File: src/rtl/cpu_pkg.sv
// Shared encodings for the 16-bit CPU control path: opcodes, ext codes,
// FSM states, write-back sources and the decoded control bundle.
package cpu_pkg;

  localparam logic [3:0] OP_RTYPE = 4'h0;
  localparam logic [3:0] OP_MEM   = 4'h4;
  localparam logic [3:0] OP_ADDI  = 4'h5;
  localparam logic [3:0] OP_MOVI  = 4'hD;

  localparam logic [3:0] EXT_LOAD = 4'h0;
  localparam logic [3:0] EXT_STOR = 4'h4;
  localparam logic [3:0] EXT_CMP  = 4'hB;
  localparam logic [3:0] EXT_JUMP = 4'hC;

  localparam logic [3:0]  ALU_ADD   = 4'h5;
  localparam logic [15:0] HALT_WORD = 16'hFFFF;

  typedef enum logic [2:0] {
    FETCH,
    DECODE,
    EXEC,
    MEM,
    HALT
  } cpuState_t;

  typedef enum logic [1:0] {
    WB_ALU = 2'd0,
    WB_MEM = 2'd1,
    WB_IMM = 2'd2
  } wbSrc_t;

  typedef struct packed {
    logic [3:0]  selectA;
    logic [3:0]  selectB;
    logic [3:0]  selectInput;
    logic [3:0]  aluOp;
    logic [15:0] imm;
    wbSrc_t      wbSrc;
    logic        bSrcImm;
    logic        writeReg;
    logic        isLoad;
    logic        isStore;
    logic        isJump;
    logic        isHalt;
    logic        illegal;
  } decode_t;

  function automatic logic [15:0] signExtend8(input logic [7:0] value);
    return {{8{value[7]}}, value};
  endfunction

endpackage

File: src/rtl/instr_decoder.sv
// Combinational instruction decoder: maps the instruction register onto
// register selects, ALU controls, immediate and per-instruction flags.
module instr_decoder
  import cpu_pkg::*;
(
  input  logic [15:0] Ir,
  output decode_t     Decoded
);

  logic [3:0] opcode;
  logic [3:0] rdest;
  logic [3:0] ext;
  logic [3:0] rsrc;

  assign opcode = Ir[15:12];
  assign rdest  = Ir[11:8];
  assign ext    = Ir[7:4];
  assign rsrc   = Ir[3:0];

  always_comb begin
    Decoded             = '0;
    Decoded.selectA     = rdest;
    Decoded.selectB     = rsrc;
    Decoded.selectInput = rdest;
    Decoded.imm         = signExtend8(Ir[7:0]);
    Decoded.wbSrc       = WB_ALU;

    if (Ir == HALT_WORD) begin
      Decoded.isHalt = 1'b1;
    end else begin
      case (opcode)
        OP_RTYPE: begin
          Decoded.aluOp    = ext;
          Decoded.writeReg = (ext != EXT_CMP);
        end
        OP_ADDI: begin
          Decoded.aluOp    = ALU_ADD;
          Decoded.bSrcImm  = 1'b1;
          Decoded.writeReg = 1'b1;
        end
        OP_MOVI: begin
          Decoded.wbSrc    = WB_IMM;
          Decoded.writeReg = 1'b1;
        end
        OP_MEM: begin
          // Memory/jump group addresses through Rsrc on port A; STOR data comes from Rdest on B.
          Decoded.selectA = rsrc;
          Decoded.selectB = rdest;
          case (ext)
            EXT_LOAD: begin
              Decoded.isLoad = 1'b1;
              Decoded.wbSrc  = WB_MEM;
            end
            EXT_STOR: Decoded.isStore = 1'b1;
            EXT_JUMP: Decoded.isJump  = 1'b1;
            default:  Decoded.illegal = 1'b1;
          endcase
        end
        default: Decoded.illegal = 1'b1;
      endcase
    end
  end

endmodule

File: src/rtl/datapath_controller.sv
// Multi-cycle control FSM for the 16-bit datapath: owns PC and IR, runs the
// fetch/decode/execute/memory sequence and strobes the register file.
module datapath_controller
  import cpu_pkg::*;
#(
  parameter logic [15:0] RESET_PC = 16'h0000
) (
  input  logic        Clock,
  input  logic        Reset,
  input  logic [15:0] MemRdata,
  input  logic        MemReady,
  input  logic [15:0] RegA,
  output logic        MemReq,
  output logic        MemWrite,
  output logic        MemAddrSel,
  output logic [15:0] Pc,
  output logic [3:0]  SelectA,
  output logic [3:0]  SelectB,
  output logic [3:0]  SelectInput,
  output logic        WriteEnable,
  output logic [3:0]  AluOp,
  output logic        BSrcImm,
  output logic [15:0] Imm,
  output logic [1:0]  WbSrc,
  output logic        Halted,
  output logic        Illegal
);

  cpuState_t   state;
  cpuState_t   nextState;
  logic [15:0] ir;
  logic        resetHold;
  logic        fetchDone;
  decode_t     dec;

  instr_decoder uDecoder (
    .Ir      (ir),
    .Decoded (dec)
  );

  assign SelectA     = dec.selectA;
  assign SelectB     = dec.selectB;
  assign SelectInput = dec.selectInput;
  assign AluOp       = dec.aluOp;
  assign BSrcImm     = dec.bSrcImm;
  assign Imm         = dec.imm;
  assign WbSrc       = dec.wbSrc;

  // resetHold keeps the first FETCH cycle after reset quiet so no request overlaps reset.
  always_ff @(posedge Clock) begin
    if (Reset) begin
      state     <= FETCH;
      Pc        <= RESET_PC;
      ir        <= '0;
      resetHold <= 1'b1;
    end else begin
      state     <= nextState;
      resetHold <= 1'b0;
      if (fetchDone) begin
        ir <= MemRdata;
        Pc <= Pc + 16'd1;
      end else if (state == EXEC && dec.isJump) begin
        Pc <= RegA;
      end
    end
  end

  always_comb begin
    nextState   = state;
    MemReq      = 1'b0;
    MemWrite    = 1'b0;
    MemAddrSel  = 1'b0;
    WriteEnable = 1'b0;
    Halted      = 1'b0;
    Illegal     = 1'b0;
    fetchDone   = 1'b0;

    case (state)
      FETCH: begin
        MemReq    = !resetHold;
        fetchDone = !resetHold && MemReady;
        if (fetchDone) nextState = DECODE;
      end
      DECODE: begin
        Illegal   = dec.illegal;
        nextState = dec.isHalt ? HALT : EXEC;
      end
      EXEC: begin
        WriteEnable = dec.writeReg;
        nextState   = (dec.isLoad || dec.isStore) ? MEM : FETCH;
      end
      MEM: begin
        MemReq     = 1'b1;
        MemAddrSel = 1'b1;
        MemWrite   = dec.isStore;
        if (MemReady) begin
          WriteEnable = dec.isLoad;
          nextState   = FETCH;
        end
      end
      HALT: begin
        Halted = 1'b1;
      end
      default: nextState = FETCH;
    endcase
  end

endmodule

File: config.mk
export PLATFORM = asap7
export DESIGN_NAME = datapath_controller
export DESIGN_NICKNAME = d
export VERILOG_FILES = /design/src/rtl/cpu_pkg.sv /design/src/rtl/instr_decoder.sv /design/src/rtl/datapath_controller.sv
export SDC_FILE = /design/constraint.sdc
export NUM_CORES = 1
export LEC_CHECK = 0
export ABC_AREA = 1
export BUFFER_PORTS_ARGS = -buffer_cell BUFx2_ASAP7_75t_R
export CORE_MARGIN = 1.2
export CORE_UTILIZATION = 53
export CORNER = BC
export CTS_CLUSTER_SIZE = 40
export DETAILED_ROUTE_END_ITERATION = 6
export PLACE_DENSITY = 0.91
export SKIP_LAST_GASP = 1
export SLEW_MARGIN = 30
export SYNTH_ARGS = -nofsm -noshare
export SYNTH_HDL_FRONTEND = slang
export SYNTH_SLANG_ARGS = --single-unit
File: constraint.sdc
# times in ps, capacitances in fF
create_clock -name Clock -period 190 [get_ports Clock]
set_input_delay 19 -clock Clock [delete_from_list [all_inputs] [get_ports Clock]]
set_output_delay 19 -clock Clock [all_outputs]
set_load 0.5 [all_outputs]
Word level (Yosys, flattened, before mapping)
Cells that the tools add are included.
W data, S select, Z words.
- word-level logic and storage cells: 64
- input bits: 35
- register bits: 36
- output and inout port bits: 57
- multiplexer cells: 33
- bitwise logic cells: 1
- reductions and logical operators: 12
- add/sub/neg operators: 1
- equality and inequality tests: 13
- operator list (cell ; count):
    $mux W16 ; 2
    $add A16 B1 Y16 const B ; 1
    $eq A16 B16 Y1 const B ; 1
    $mux W8 ; 2
    $mux W1 ; 15
    $pmux W3 S5 ; 1
    $eq A4 B3 Y1 const B ; 3
    $mux W3 ; 4
    $eq A4 B4 Y1 const B ; 2
    $logic_not A4 Y1 ; 2
    $pmux W1 S2 ; 4
    $pmux W4 S2 ; 1
    $mux W7 ; 1
    $eq A3 B2 Y1 const B ; 2
    $reduce_or A3 Y1 ; 2
    $mux W4 ; 1
    $ne A2 B2 Y1 const B ; 2
    $ne A4 B4 Y1 const B ; 1
    $pmux W2 S2 ; 1
    $eq A3 B1 Y1 const B ; 1
    $eq A3 B3 Y1 const B ; 1
    $logic_not A3 Y1 ; 1
    $reduce_and A3 Y1 ; 1
    $logic_and A1 B1 Y1 ; 2
    6 further kinds ; 6

Depth between registers and ports, before layout
Gate-level depths: netlist of the first run.
- depth after elaboration: 7
- depth in mapped cells: 8
- depth with buffers taken out: 8

Hierarchy
From an unflattened synthesis of the first run, not the netlist that was laid out.
- cells, all modules: 359
- area, all modules: 40.416 sq um
- modules (own cells, without submodules) (module ; times used ; cells each ; area an instance (sq um) ; sequential area each (sq um)):
    datapath_controller ; 1 ; 267 ; 31.974 ; 10.498
    instr_decoder ; 1 ; 92 ; 8.442 ; 0.000

Worst setup path after synthesis of the first run
No wires, ideal clock.
- path kind: register to register
- from: reg state[2]
- to: reg Pc[7]
- library setup time: 15.3 ps
- path slack: 3.8 ps
- period minus slack after synthesis: 186.2 ps
- stages on the path, launching flop included: 7
- buffers on the path: 0
- data arrival time: 170.9 ps
- required time: 174.7 ps
- cell sequence: DFFHQNx1 -> INVx4 -> NOR2x2 -> NAND3x1 -> OAI21x1 -> AO21x1 -> NOR2x2
- longest elaborated chain between the ends: 3
- elaborated cells on any way between the ends: 6
- classes of those cells: eq/ne: 1; mux: 2; reduce/logical: 3
- RTL lines (what ; line ; text):
    from (decl) ; datapath_controller.sv:29 ; cpuState_t state;
    from (signal assigned) ; datapath_controller.sv:57 ; state <= nextState;
    $logic_not A3 Y1 or $eq A3 B2 Y1 (tied branches) ; datapath_controller.sv:78, datapath_controller.sv:62 ;
    $mux W1 or $logic_and A1 B1 Y1 (tied branches) ; datapath_controller.sv:78, datapath_controller.sv:62 ;
    $mux W16 or $reduce_bool A2 Y1 (tied branches) ; - ;
    to (signal assigned) ; datapath_controller.sv:61 ; Pc <= Pc + 16'd1;
    to (signal assigned) ; datapath_controller.sv:63 ; Pc <= RegA;
    to (decl) ; datapath_controller.sv:16 ; output logic [15:0] Pc,
Several ways; a longest one is shown, not always the timed one.
A chain may end at the register's enable or synchronous reset.

Worst setup path after layout of the first run
- from: reg ir[12]
- to: out Illegal
- longest elaborated chain between the ends: 5
- elaborated cells on any way between the ends: 9
- classes of those cells: eq/ne: 4; mux: 3; reduce/logical: 2
- RTL lines (what ; line ; text):
    from (decl) ; datapath_controller.sv:31 ; logic [15:0] ir;
    from (signal assigned) ; datapath_controller.sv:60 ; ir <= MemRdata;
    $eq A4 B3 Y1 (tied with other cells) ; instr_decoder.sv:31 ; case (opcode)
    $reduce_or A3 Y1 (no line) ; - ;
    $pmux W1 S2 ; instr_decoder.sv:31 ;
    $mux W1 (*) ; instr_decoder.sv:28 ; if (Ir == HALT_WORD) begin
    $mux W1 (*) ; datapath_controller.sv:78 ; case (state)
    to (decl) ; datapath_controller.sv:26 ; output logic Illegal
Every way passes the cells marked *; elsewhere a longest branch is shown, timed or not.

==> results of run 1 <==
-- cell type report --
cell class | instances | share of cell area [%]
Clock inverter | 1 | 0.138
Inverter | 56 | 4.95
Sequential cell | 36 | 20.0
Timing Repair Buffer | 148 | 22.4
Multi-Input combinational cell | 230 | 47.1
Tap cell | 62 | 3.43
Clock buffer | 7 | 1.96
-- per-stage QoR --
| step | setup slack, ps | area (sq um) | util (%) | setup TNS, ps |
|---|---|---|---|---|
| after CTS | -16.2 | 51.3 | 71.4 | -148 |
| after global placement | 3.54 | 47.5 | 66.2 | 0 |
| after floorplan | 3.81 | 39.8 | - | 0 |
| after global routing | -22.3 | 52.7 | 73.3 | -255 |
| after detailed placement | -0.922 | 47.5 | 66.2 | -1.24 |
| final | -14.2 | 52.7 | 73.3 | -156 |
-- flip-flops by register name, summed over array words and instances (netlist names) --
| signal | flops |
|---|---|
| resetHold | 1 |
| ir | 16 |
| state | 3 |
| Pc | 16 |
-- power by group through the flow --
stage          Clock [W]  Combinational [W]  Sequential (W)
2_1_floorplan          0           0.000222        0.000349
3_3_place_gp           0           0.000289        0.000352
3_5_place_dp           0           0.000293        0.000353
4_1_cts         0.000253           0.000324        0.000339
5_1_grt         0.000260           0.000370        0.000341
6_report        0.000253           0.000355        0.000340
-- cells in the mapped netlist --
cell / number / share of area (%)
AOI211x1: 2 / 0.88
INVx4: 1 / 0.22
INVx3: 1 / 0.18
NAND2x2: 7 / 2.6
BUFx6f: 1 / 0.37
INVx2: 2 / 0.29
OA21x2: 35 / 9.0
NOR2x1: 47 / 10
NAND3x1: 6 / 2.4
BUFx2: 27 / 5.0
NOR2x2: 7 / 2.6
OR4x1: 4 / 1.0
BUFx3: 3 / 0.66
INVx1: 52 / 5.7
AOI21x1: 29 / 8.5
AO21x1: 21 / 4.6
DFFHQNx1: 36 / 26
NOR3x1: 12 / 4.8
AND4x1: 2 / 0.51
NAND3x2: 1 / 0.73
AND3x1: 6 / 1.3
NAND2x1: 32 / 7.0
OAI21x1: 9 / 2.6
AND2x2: 10 / 2.2
-- kinds of logic (layout without fill, tap and decap cells) --
logic type	Yosys count	after routing	share of synthesized area [%]
buffers and inverters	87	212	12.4
flip-flops	36	36	26.4
AND/OR/NAND/NOR	134	134	35.6
AO/OA/AOI/OAI	96	96	25.6
-- worst min-delay path, delay by kind of cell --
family | cells | cell delay, ps
AO/OA/AOI/OAI | 1 | 6
buffers and inverters | 2 | 23
AND/OR/NAND/NOR | 1 | 7
-- repair_timing --
action / in CTS / in global routing
setup endpoints to repair: 21 / 21
hold buffers: 22 / 0
hold endpoints to repair: 22 / 0
setup buffers: 8 / 9
resized for setup: 12 / 18
cloned: 1 / 0
pin swaps: 6 / 9
-- worst max path at each step --
stage,startpoint,endpoint,slack [ps]
2_1_floorplan,state[2],Pc[7],4
3_3_place_gp,state[2],Pc[5],4
3_5_place_dp,state[2],Pc[8],-0.9
4_1_cts,ir[14],SelectB[2],-16
5_1_grt,ir[12],Illegal,-22
6_report,ir[12],Illegal,-14
-- metal layers --
metal	wire length (um)	part of all wire, %	track usage [%]	vias up
M7	0	0	0	-
M6	0	0	0	0
M5	51	5.5	3.38	0
M4	84	9.0	2.35	60
M3	475	51	19.7	224
M2	319	34	18.3	1748
M1	-	-	-	1353
==> run_results.csv, run 1 <==
group,metric,value,unit
outcome,outcome,"complete, but fails checks",
outcome,violations,"negative setup slack",
sta,hold_viol_final,0,
floorplan,die_w,11.1,um
worst_setup_path,critPathBufInv,3,
global_route,grt-ovfl-total,0,
drt,route.detailed.drc,0,
sta,setup_ws,-14.2,ps
worst_setup_path,worstPathArrival,185,ps
synthesis,ys_warn_count,1,
global_route,grt_usage,9.05,%
run,cap_violations,0,
placed_design,dp_cells,492,
floorplan,dieHeight,11.1,um
worst_setup_path,r2r_setup_slack,5,ps
worst_setup_path,reg2regPathDepth,7,
synthesis,yosys.cell_types.count,24,
floorplan,dieArea,122,sq um
worst_setup_path,cp_top_family,"flip-flops",
power_and_ir_drop,leakagePower,34.8,nW
drt,vias,3385,
worst_setup_path,path_depth,7,
worst_setup_path,worst-setup-path-type,"flop to output port",
worst_setup_path,rr_endpoint,"Pc[7]",
synthesis,ys_seq_elements,36,
clocking,cts.clk_slew.worst_paths,29,ps
global_route,grt_pass1_wl,1460,um
synthesis,syn_avg_cell_area,0.113,sq um
worst_setup_path,start_kind,"flop",
clocking,clockRootBuffer,"BUFx2",
drt,drt-initial-drc-count,70,
sta,worstMarginPinSlew,52.4,ps
drt,avgRoutedWirePerCell,1.72,um
sta,fmax,4900,MHz
sta,holdWs,2.60,ps
global_route,grt_pass1_vias,3259,
power_and_ir_drop,seq_power_share,35.8,%
final_layout,final_common_cell,"BUFx2",
worst_hold_path,min_path_type,"input pin to flop",
worst_hold_path,holdPathEnd,"Pc[3]",
floorplan,start_util,55.3,%
sta,finalMaxSlewViolations,0,
clocking,clock-sinks,36,
power_and_ir_drop,combPwrFrac,37.4,%
worst_setup_path,critical-path-max-stage-delay,48,ps
worst_setup_path,crit_chain,"BUFx3 -> INVx2 -> AND4x1 -> NAND2x1 -> OAI21x1 -> NOR3x1 -> BUFx3",
synthesis,yosysSeqAreaShare,26.4,%
worst_setup_path,cpMaxStageDelayCell,"DFFHQNx1",
floorplan,core,71.9,sq um
placed_design,io_buffers,91,
sta,fin_crit_sh,107,%
worst_hold_path,whs_path_depth,4,
synthesis,syn_area,39.8,sq um
synthesis,synth_nets,388,
synthesis,synthCells,353,
placed_design,place_congestion,0.557,
final_layout,drive_gt1_share,48.5,%
power_and_ir_drop,p_total,0.000948,W
sta,rsz0062_at_grt,"yes",
drt,dr.pass1.iters,4,
final_layout,register_area,10.6,sq um
power_and_ir_drop,switching_power,0.000304,W
sta,fin_skew,3.94,ps
final_layout,layout.cells.non_filler,540,
power_and_ir_drop,power_density,18000,mW/mm^2
power_and_ir_drop,irDropWorstVdd,5990,uV
sta,layout_min_cycle_time,204,ps
sta,setup_violations,14,
worst_hold_path,hp-start,"RegA[3]",
drt,antenna_left,0,
floorplan,rows,31,
clocking,numCtsBuffers,5,
final_layout,multi_input_area,24.8,sq um
drt,routed_wirelength,930,um
final_layout,final_net_count,512,
power_and_ir_drop,clkPwrFrac,26.7,%
clocking,cts_tree,"built",
sta,slew_headroom,83.6,%
worst_setup_path,rr_startpoint,"Pc[0]",
power_and_ir_drop,p_sw_share,32.1,%
worst_setup_path,cp-end-kind,"output port",
worst_setup_path,worstPathRequired,171,ps
final_layout,antenna_cells,0,
placed_design,post-dp-hpwl,709,um
clocking,cts-htree-levels,2,
floorplan,design.portCount,92,
final_layout,mostFrequentLayoutCells,"108 x BUFx2, 48 x INVx1, 46 x NOR2x1, 38 x BUFx3, 35 x OA21x2",
clocking,clock_latency,40,ps
final_layout,area_growth,32.6,%
global_route,grt_max_degree,23,
worst_setup_path,cp_max_fo,2,
final_layout,fillers,363,
drt,vias_per_cell,6.27,
power_and_ir_drop,internal-power,0.000644,W
clocking,cts_buffer_depth,2,
worst_setup_path,path_common_cell,"BUFx3",
(Power assumes the default switching activity.)
==> inputs of run 2 (changes only) <==
CORE_UTILIZATION = 54   (was 53)
PLACE_DENSITY = 0.92   (was 0.91)
RECOVER_POWER = 25   (was not set)
SYNTH_HIERARCHICAL = 1   (was not set)
SYNTH_MINIMUM_KEEP_SIZE = 0   (was not set)
==> run_results.csv, run 2 <==
group,metric,value,unit
drt,dr.pass1.iters,3,
synthesis,yosysSeqAreaShare,26.0,%
floorplan,rows,31,
synthesis,synthTopCellsByArea,"DFFHQNx1 26%, NOR2x1 11%, NAND2x1 9.7%, OA21x2 9.3%, AOI21x1 7.5%",
worst_hold_path,min_path_type,"input pin to flop",
floorplan,dieArea,122,sq um
clocking,cts_tree,"built",
sta,finalMaxSlewViolations,0,
drt,vias,3423,
final_layout,final_util,73.4,%
synthesis,syn_avg_cell_area,0.113,sq um
final_layout,mostFrequentLayoutCells,"92 x BUFx2, 45 x INVx1, 40 x NOR2x1, 39 x BUFx3, 38 x NAND2x1",
sta,worstMarginPinSlew,97.1,ps
final_layout,drive_gt1_share,50.7,%
floorplan,die_w,11.1,um
placed_design,io_buffers,91,
sta,fin_skew,3.92,ps
floorplan,start_util,56.2,%
worst_setup_path,path_common_cell,"INVx2",
final_layout,final_net_count,507,
drt,drt-initial-drc-count,80,
outcome,violations,"negative setup slack",
clocking,cts_buffer_depth,2,
synthesis,synth_top_cell_by_area,"DFFHQNx1",
power_and_ir_drop,leakagePower,36.8,nW
placed_design,place_congestion,0.573,
placed_design,dpl_worst_slack,0.570,ps
worst_setup_path,start_kind,"flop",
clocking,clockRootBuffer,"BUFx2",
synthesis,ys_warn_count,33,
final_layout,fillers,334,
final_layout,register_area,10.5,sq um
synthesis,synth_commonest_cells,"49 x INVx1, 49 x NOR2x1, 45 x NAND2x1",
global_route,grt_usage,9.68,%
placed_design,post-dp-hpwl,691,um
global_route,grt_max_degree,21,
sta,fin_crit_sh,115,%
power_and_ir_drop,power_density,15400,mW/mm^2
final_layout,multi_input_area,25.0,sq um
drt,vias_per_cell,6.40,
synthesis,synth_nets,394,
power_and_ir_drop,irDropWorstVdd,4300,uV
sta,rsz0062_at_grt,"yes",
worst_setup_path,cpMaxStageDelayCell,"DFFHQNx1",
global_route,grt_pass1_wl,1550,um
final_layout,antenna_cells,0,
synthesis,ys_seq_elements,36,
synthesis,syn_area,40.4,sq um
worst_setup_path,worstPathRequired,171,ps
worst_setup_path,cp-end-kind,"output port",
final_layout,reg_top3,"Pc x16, ir x16, state x3",
global_route,grt_pass1_vias,3358,
global_route,grt-ovfl-total,0,
worst_setup_path,worst-setup-path-type,"flop to output port",
drt,avgRoutedWirePerCell,1.89,um
clocking,clock_latency,40,ps
floorplan,core,71.9,sq um
final_layout,final_common_cell,"BUFx2",
sta,hold_viol_final,0,
clocking,cts.clk_slew.worst_paths,29,ps
sta,slew_headroom,69.7,%
sta,setup_ws,-28.5,ps
floorplan,design.portCount,92,
drt,routed_wirelength,1010,um
synthesis,yosys.cell_types.count,29,
clocking,numCtsBuffers,5,
drt,route.detailed.drc,0,
sta,setup_violations,33,
worst_setup_path,reg2regPathDepth,12,
drt,antenna_left,0,
worst_setup_path,cp_max_fo,2,
sta,fmax,4580,MHz
sta,layout_min_cycle_time,219,ps
worst_setup_path,critical-path-max-stage-delay,43,ps
final_layout,area_growth,30.6,%
worst_setup_path,worstPathArrival,200,ps
worst_hold_path,whs_path_depth,3,
synthesis,ys.flop_type,"DFFHQNx1",
synthesis,async_flop_share,0,%
synthesis,synth_top_area_share,26.0,%
synthesis,synthCells,359,
worst_setup_path,crit_chain,"INVx2 -> INVx2 -> NOR2x2 -> AND2x4 -> NAND2x2 -> BUFx6f -> NOR2x1 -> AND2x2 -> BUFx2",
clocking,clock-sinks,36,
floorplan,dieHeight,11.1,um
run,cap_violations,0,
clocking,cts-htree-levels,2,
outcome,outcome,"complete, but fails checks",
[run 2: cell types whose count changed after synthesis, sizes merged, moves of 3 or more]
| cell | change |
|---|---|
| AND3 | -3 |
| AO21 | -7 |
| AOI21 | -3 |
| AOI22 | +3 |
| BUF | +5 |
| NAND2 | +14 |
| NAND3 | -5 |
| NOR3 | -11 |
| OAI21 | +8 |
| XOR2 | +4 |
[run 2: path summary, 6_finish.rpt]
kind	from	to	slack, ps
max	ir[14]	MemWrite	-29
min	MemRdata[1]	ir[1]	2
max reg2reg	ir[14]	Pc[5]	-26
min reg2reg	ir[1]	ir[1]	53
[run 2: layout make-up]
type / count / area share (%)
Clock buffer: 5 / 0.691
Clock inverter: 3 / 0.414
Inverter: 54 / 4.81
Multi-Input combinational cell: 234 / 47.5
Sequential cell: 36 / 19.9
Tap cell: 62 / 3.43
Timing Repair Buffer: 140 / 23.2
Timing Repair inverter: 1 / 0.138
[run 2: repair_timing]
item | CTS | global route
setup endpoints to repair | 17 | 53
pin swaps | 13 | 18
gates resized for setup | 28 | 20
setup buffers | 14 | 3
hold endpoints to repair | 5 | 2
cloned | 0 | 2
hold buffers | 5 | 2
[run 2: report_power, final]
group / total [W] / switching (W) / internal [W]
Clock: 0.000153 / 0.000108 / 0.0000446
Sequential: 0.000327 / 0.0000136 / 0.000313
Combinational: 0.000334 / 0.000169 / 0.000166
[run 2: cell families after synthesis]
family / count (synthesis) / synth area share [%]
xor gates and xnor gates: 4 / 1.59
buffers and inverters: 90 / 15.0
DFF: 36 / 26.0
AOI/OAI and AO/OA: 98 / 26.2
and+or+nand+nor: 131 / 31.3
[run 2: worst max-delay path: cells and delay by family, from the launching register on]
kind	cells	cell delay (ps)
buffers and inverters	4	48
DFF	1	43
and+or+nand+nor	5	65
[run 2: layer usage]
| metal | part of all wire [%] | track usage (%) | wire [um] | vias to the layer above |
|---|---|---|---|---|
| M1 | - | - | - | 1337 |
| M2 | 34 | 19.4 | 343 | 1812 |
| M3 | 51 | 21.0 | 514 | 229 |
| M4 | 11 | 3.46 | 108 | 45 |
| M5 | 4.2 | 3.01 | 42 | 0 |
| M6 | 0 | 0 | 0 | 0 |
| M7 | 0 | 0 | 0 | - |
[run 2: through the flow]
step                cells  instance area, sq um  hold slack, ps  TNS, ps  total power (W)
floorplan             359                  40.6            9.80     -176         0.000554
global placement      501                  47.7            35.0        0         0.000612
detailed placement    501                  47.7            35.6        0         0.000616
CTS                   528                  51.4            1.08     -289         0.000798
global route          535                  52.8          0.0769     -854         0.000835
finish                535                  52.8            1.64     -642         0.000814
==> inputs of run 3 (changes only) <==
ABC_AREA = not set   (was 1)
CORE_UTILIZATION = 52   (was 54)
PLACE_DENSITY = 0.91   (was 0.92)
SLEW_MARGIN = not set   (was 30)
==> run_results.csv, run 3 <==
group,metric,value,unit
synthesis,yosysSeqAreaShare,30.1,%
clocking,clockRootBuffer,"BUFx2",
synthesis,synth_commonest_cells,"46 x INVx1, 36 x DFFHQNx1, 33 x BUFx2",
power_and_ir_drop,p_total,0.000680,W
worst_setup_path,worstPathArrival,228,ps
synthesis,synth_nets,344,
drt,avgRoutedWirePerCell,1.85,um
sta,setup_ws,-57.0,ps
global_route,grt_pass1_wl,1450,um
final_layout,fillers,303,
synthesis,ys_seq_elements,36,
drt,routed-wl-m3,463,um
final_layout,layout.cells.non_filler,506,
synthesis,syn_area,34.9,sq um
final_layout,multi_input_area,20.0,sq um
drt,routed_wirelength,937,um
final_layout,mostFrequentLayoutCells,"109 x BUFx2, 57 x BUFx3, 42 x INVx1, 36 x DFFHQNx1",
placed_design,place_area,44.7,sq um
synthesis,ys_warn_count,33,
final_layout,register_area,10.5,sq um
clocking,numCtsBuffers,5,
sta,layout_min_cycle_time,247,ps
worst_setup_path,cp_max_fo,2,
sta,rsz0062_at_grt,"yes",
clocking,cts_tree,"built",
power_and_ir_drop,power_density,13900,mW/mm^2
final_layout,final_common_cell,"BUFx2",
synthesis,syn_avg_cell_area,0.113,sq um
worst_setup_path,worst-setup-path-type,"flop to output port",
clocking,cts-htree-levels,2,
drt,m4_length,114,um
synthesis,yosys.cell_count.top_type,"INVx1",
sta,fin_skew,2.72,ps
floorplan,start_util,55.1,%
sta,fin_crit_sh,130,%
drt,route.detailed.drc,0,
run,cap_violations,0,
clocking,clock-sinks,36,
sta,fmax,4050,MHz
final_layout,final_net_count,482,
worst_setup_path,worstPathRequired,171,ps
drt,antenna_left,0,
clocking,cts.clk_slew.worst_paths,25,ps
global_route,grt_pass1_vias,3195,
floorplan,dieHeight,10.6,um
placed_design,post-dp-hpwl,692,um
sta,slew_headroom,81.0,%
outcome,outcome,"complete, but fails checks",
global_route,grt_usage,9.80,%
placed_design,place_congestion,0.577,
final_layout,reg_top3,"Pc x16, ir x16, state x3",
worst_setup_path,cp-end-kind,"output port",
drt,drt-initial-drc-count,59,
synthesis,synthCells,309,
power_and_ir_drop,leakagePower,35.4,nW
worst_hold_path,min_path_type,"input pin to flop",
drt,vias_per_cell,6.65,
sta,hold_viol_final,0,
sta,worstMarginPinSlew,60.8,ps
floorplan,die_w,10.6,um
clocking,cts_buffer_depth,2,
synthesis,ys.flop_type,"DFFHQNx1",
outcome,violations,"negative setup slack",
drt,vias,3365,
clocking,clock_latency,38,ps
synthesis,synthTopCellsByArea,"DFFHQNx1 30%, BUFx2 6.9%, OA211x2 6.7%, INVx1 5.8%, AND3x1 5.0%",
floorplan,rows,29,
global_route,grt-ovfl-total,0,
drt,wl_m2,324,um
synthesis,async_flop_share,0,%
floorplan,design.portCount,92,
sta,finalMaxSlewViolations,0,
synthesis,synth_top_cell_by_area,"DFFHQNx1",
power_and_ir_drop,irDropWorstVdd,3540,uV
worst_setup_path,start_kind,"flop",
synthesis,synth_top_area_share,30.1,%
sta,holdWs,2.01,ps
final_layout,final_area,49.0,sq um
drt,dr.pass1.iters,4,
global_route,grt_max_degree,18,
floorplan,dieArea,112,sq um
placed_design,dp_cells,466,
final_layout,area_growth,40.5,%
final_layout,antenna_cells,0,
sta,setup_violations,35,
final_layout,drive_gt1_share,58.0,%
synthesis,yosys.cell_types.count,36,
floorplan,core,63.4,sq um
placed_design,io_buffers,91,
[run 3: report_power, final]
group	switching (W)	total [W]	internal, W
clock	0.0000974	0.000159	0.0000615
sequential	0.00000511	0.000305	0.000300
combinational	0.0000914	0.000217	0.000125
total	0.000194	0.000680	0.000486
[run 3: final timing paths]
kind | startpoint | end | slack [ps] | cells after the start
min reg2reg | Pc[14] | Pc[14] | 50 | 2
max reg2reg | ir[12] | Pc[10] | -38 | 11
max | ir[12] | WriteEnable | -57 | 9
min | RegA[13] | Pc[13] | 2 | 3
[run 3: kinds of logic after synthesis]
kind of cell           count (synthesis)  share of synthesized area [%]
flip-flops                            36                           30.1
AND/OR/NAND/NOR                      113                           30.7
AO/OA/AOI/OAI                         73                           24.2
buffers and inverters                 86                           14.6
XOR/XNOR                               1                          0.459
[run 3: final cells by class]
| type | instances | area share [%] |
|---|---|---|
| multi-input combinational | 187 | 40.9 |
| inverter | 48 | 4.46 |
| clock buffer | 8 | 1.28 |
| tap | 58 | 3.45 |
| timing repair buffer | 169 | 28.5 |
| sequential | 36 | 21.4 |
[run 3: stage by stage]
stage	worst slack (ps)	util (%)	TNS, ps
finish	-57.0	77.3	-1183
global route	-64.2	77.3	-1407
CTS	-55.2	74.9	-829
detailed placement	-19.9	70.5	-239
global placement	-15.4	70.5	-195
floorplan	-30.6	-	-398
[run 3: timing repair]
item                       in CTS  in global routing
hold endpoints to repair       17                  2
setup buffers                   9                  5
resized for setup               4                 24
pin swaps                       7                  7
setup endpoints to repair      35                 37
hold buffers                   17                  2
[run 3: routing by layer]
| layer | part of all wire (%) | track usage [%] | vias to the layer above |
|---|---|---|---|
| M5 | 3.6 | 2.58 | 0 |
| M4 | 12 | 3.86 | 46 |
| M2 | 35 | 21.3 | 1723 |
| M1 | - | - | 1321 |
| M6 | 0 | 0 | 0 |
| M3 | 49 | 19.8 | 275 |
| M7 | 0 | 0 | - |
[run 3: worst max-delay path, cell delays in order (launching register included)]
cell      delay (ps)
DFFHQNx1          42
INVx2              7
OR3x2             25
OR2x2             18
OR5x1             29
INVx2              8
AND3x1            18
AO21x1            12
AND3x1            17
BUFx2             13
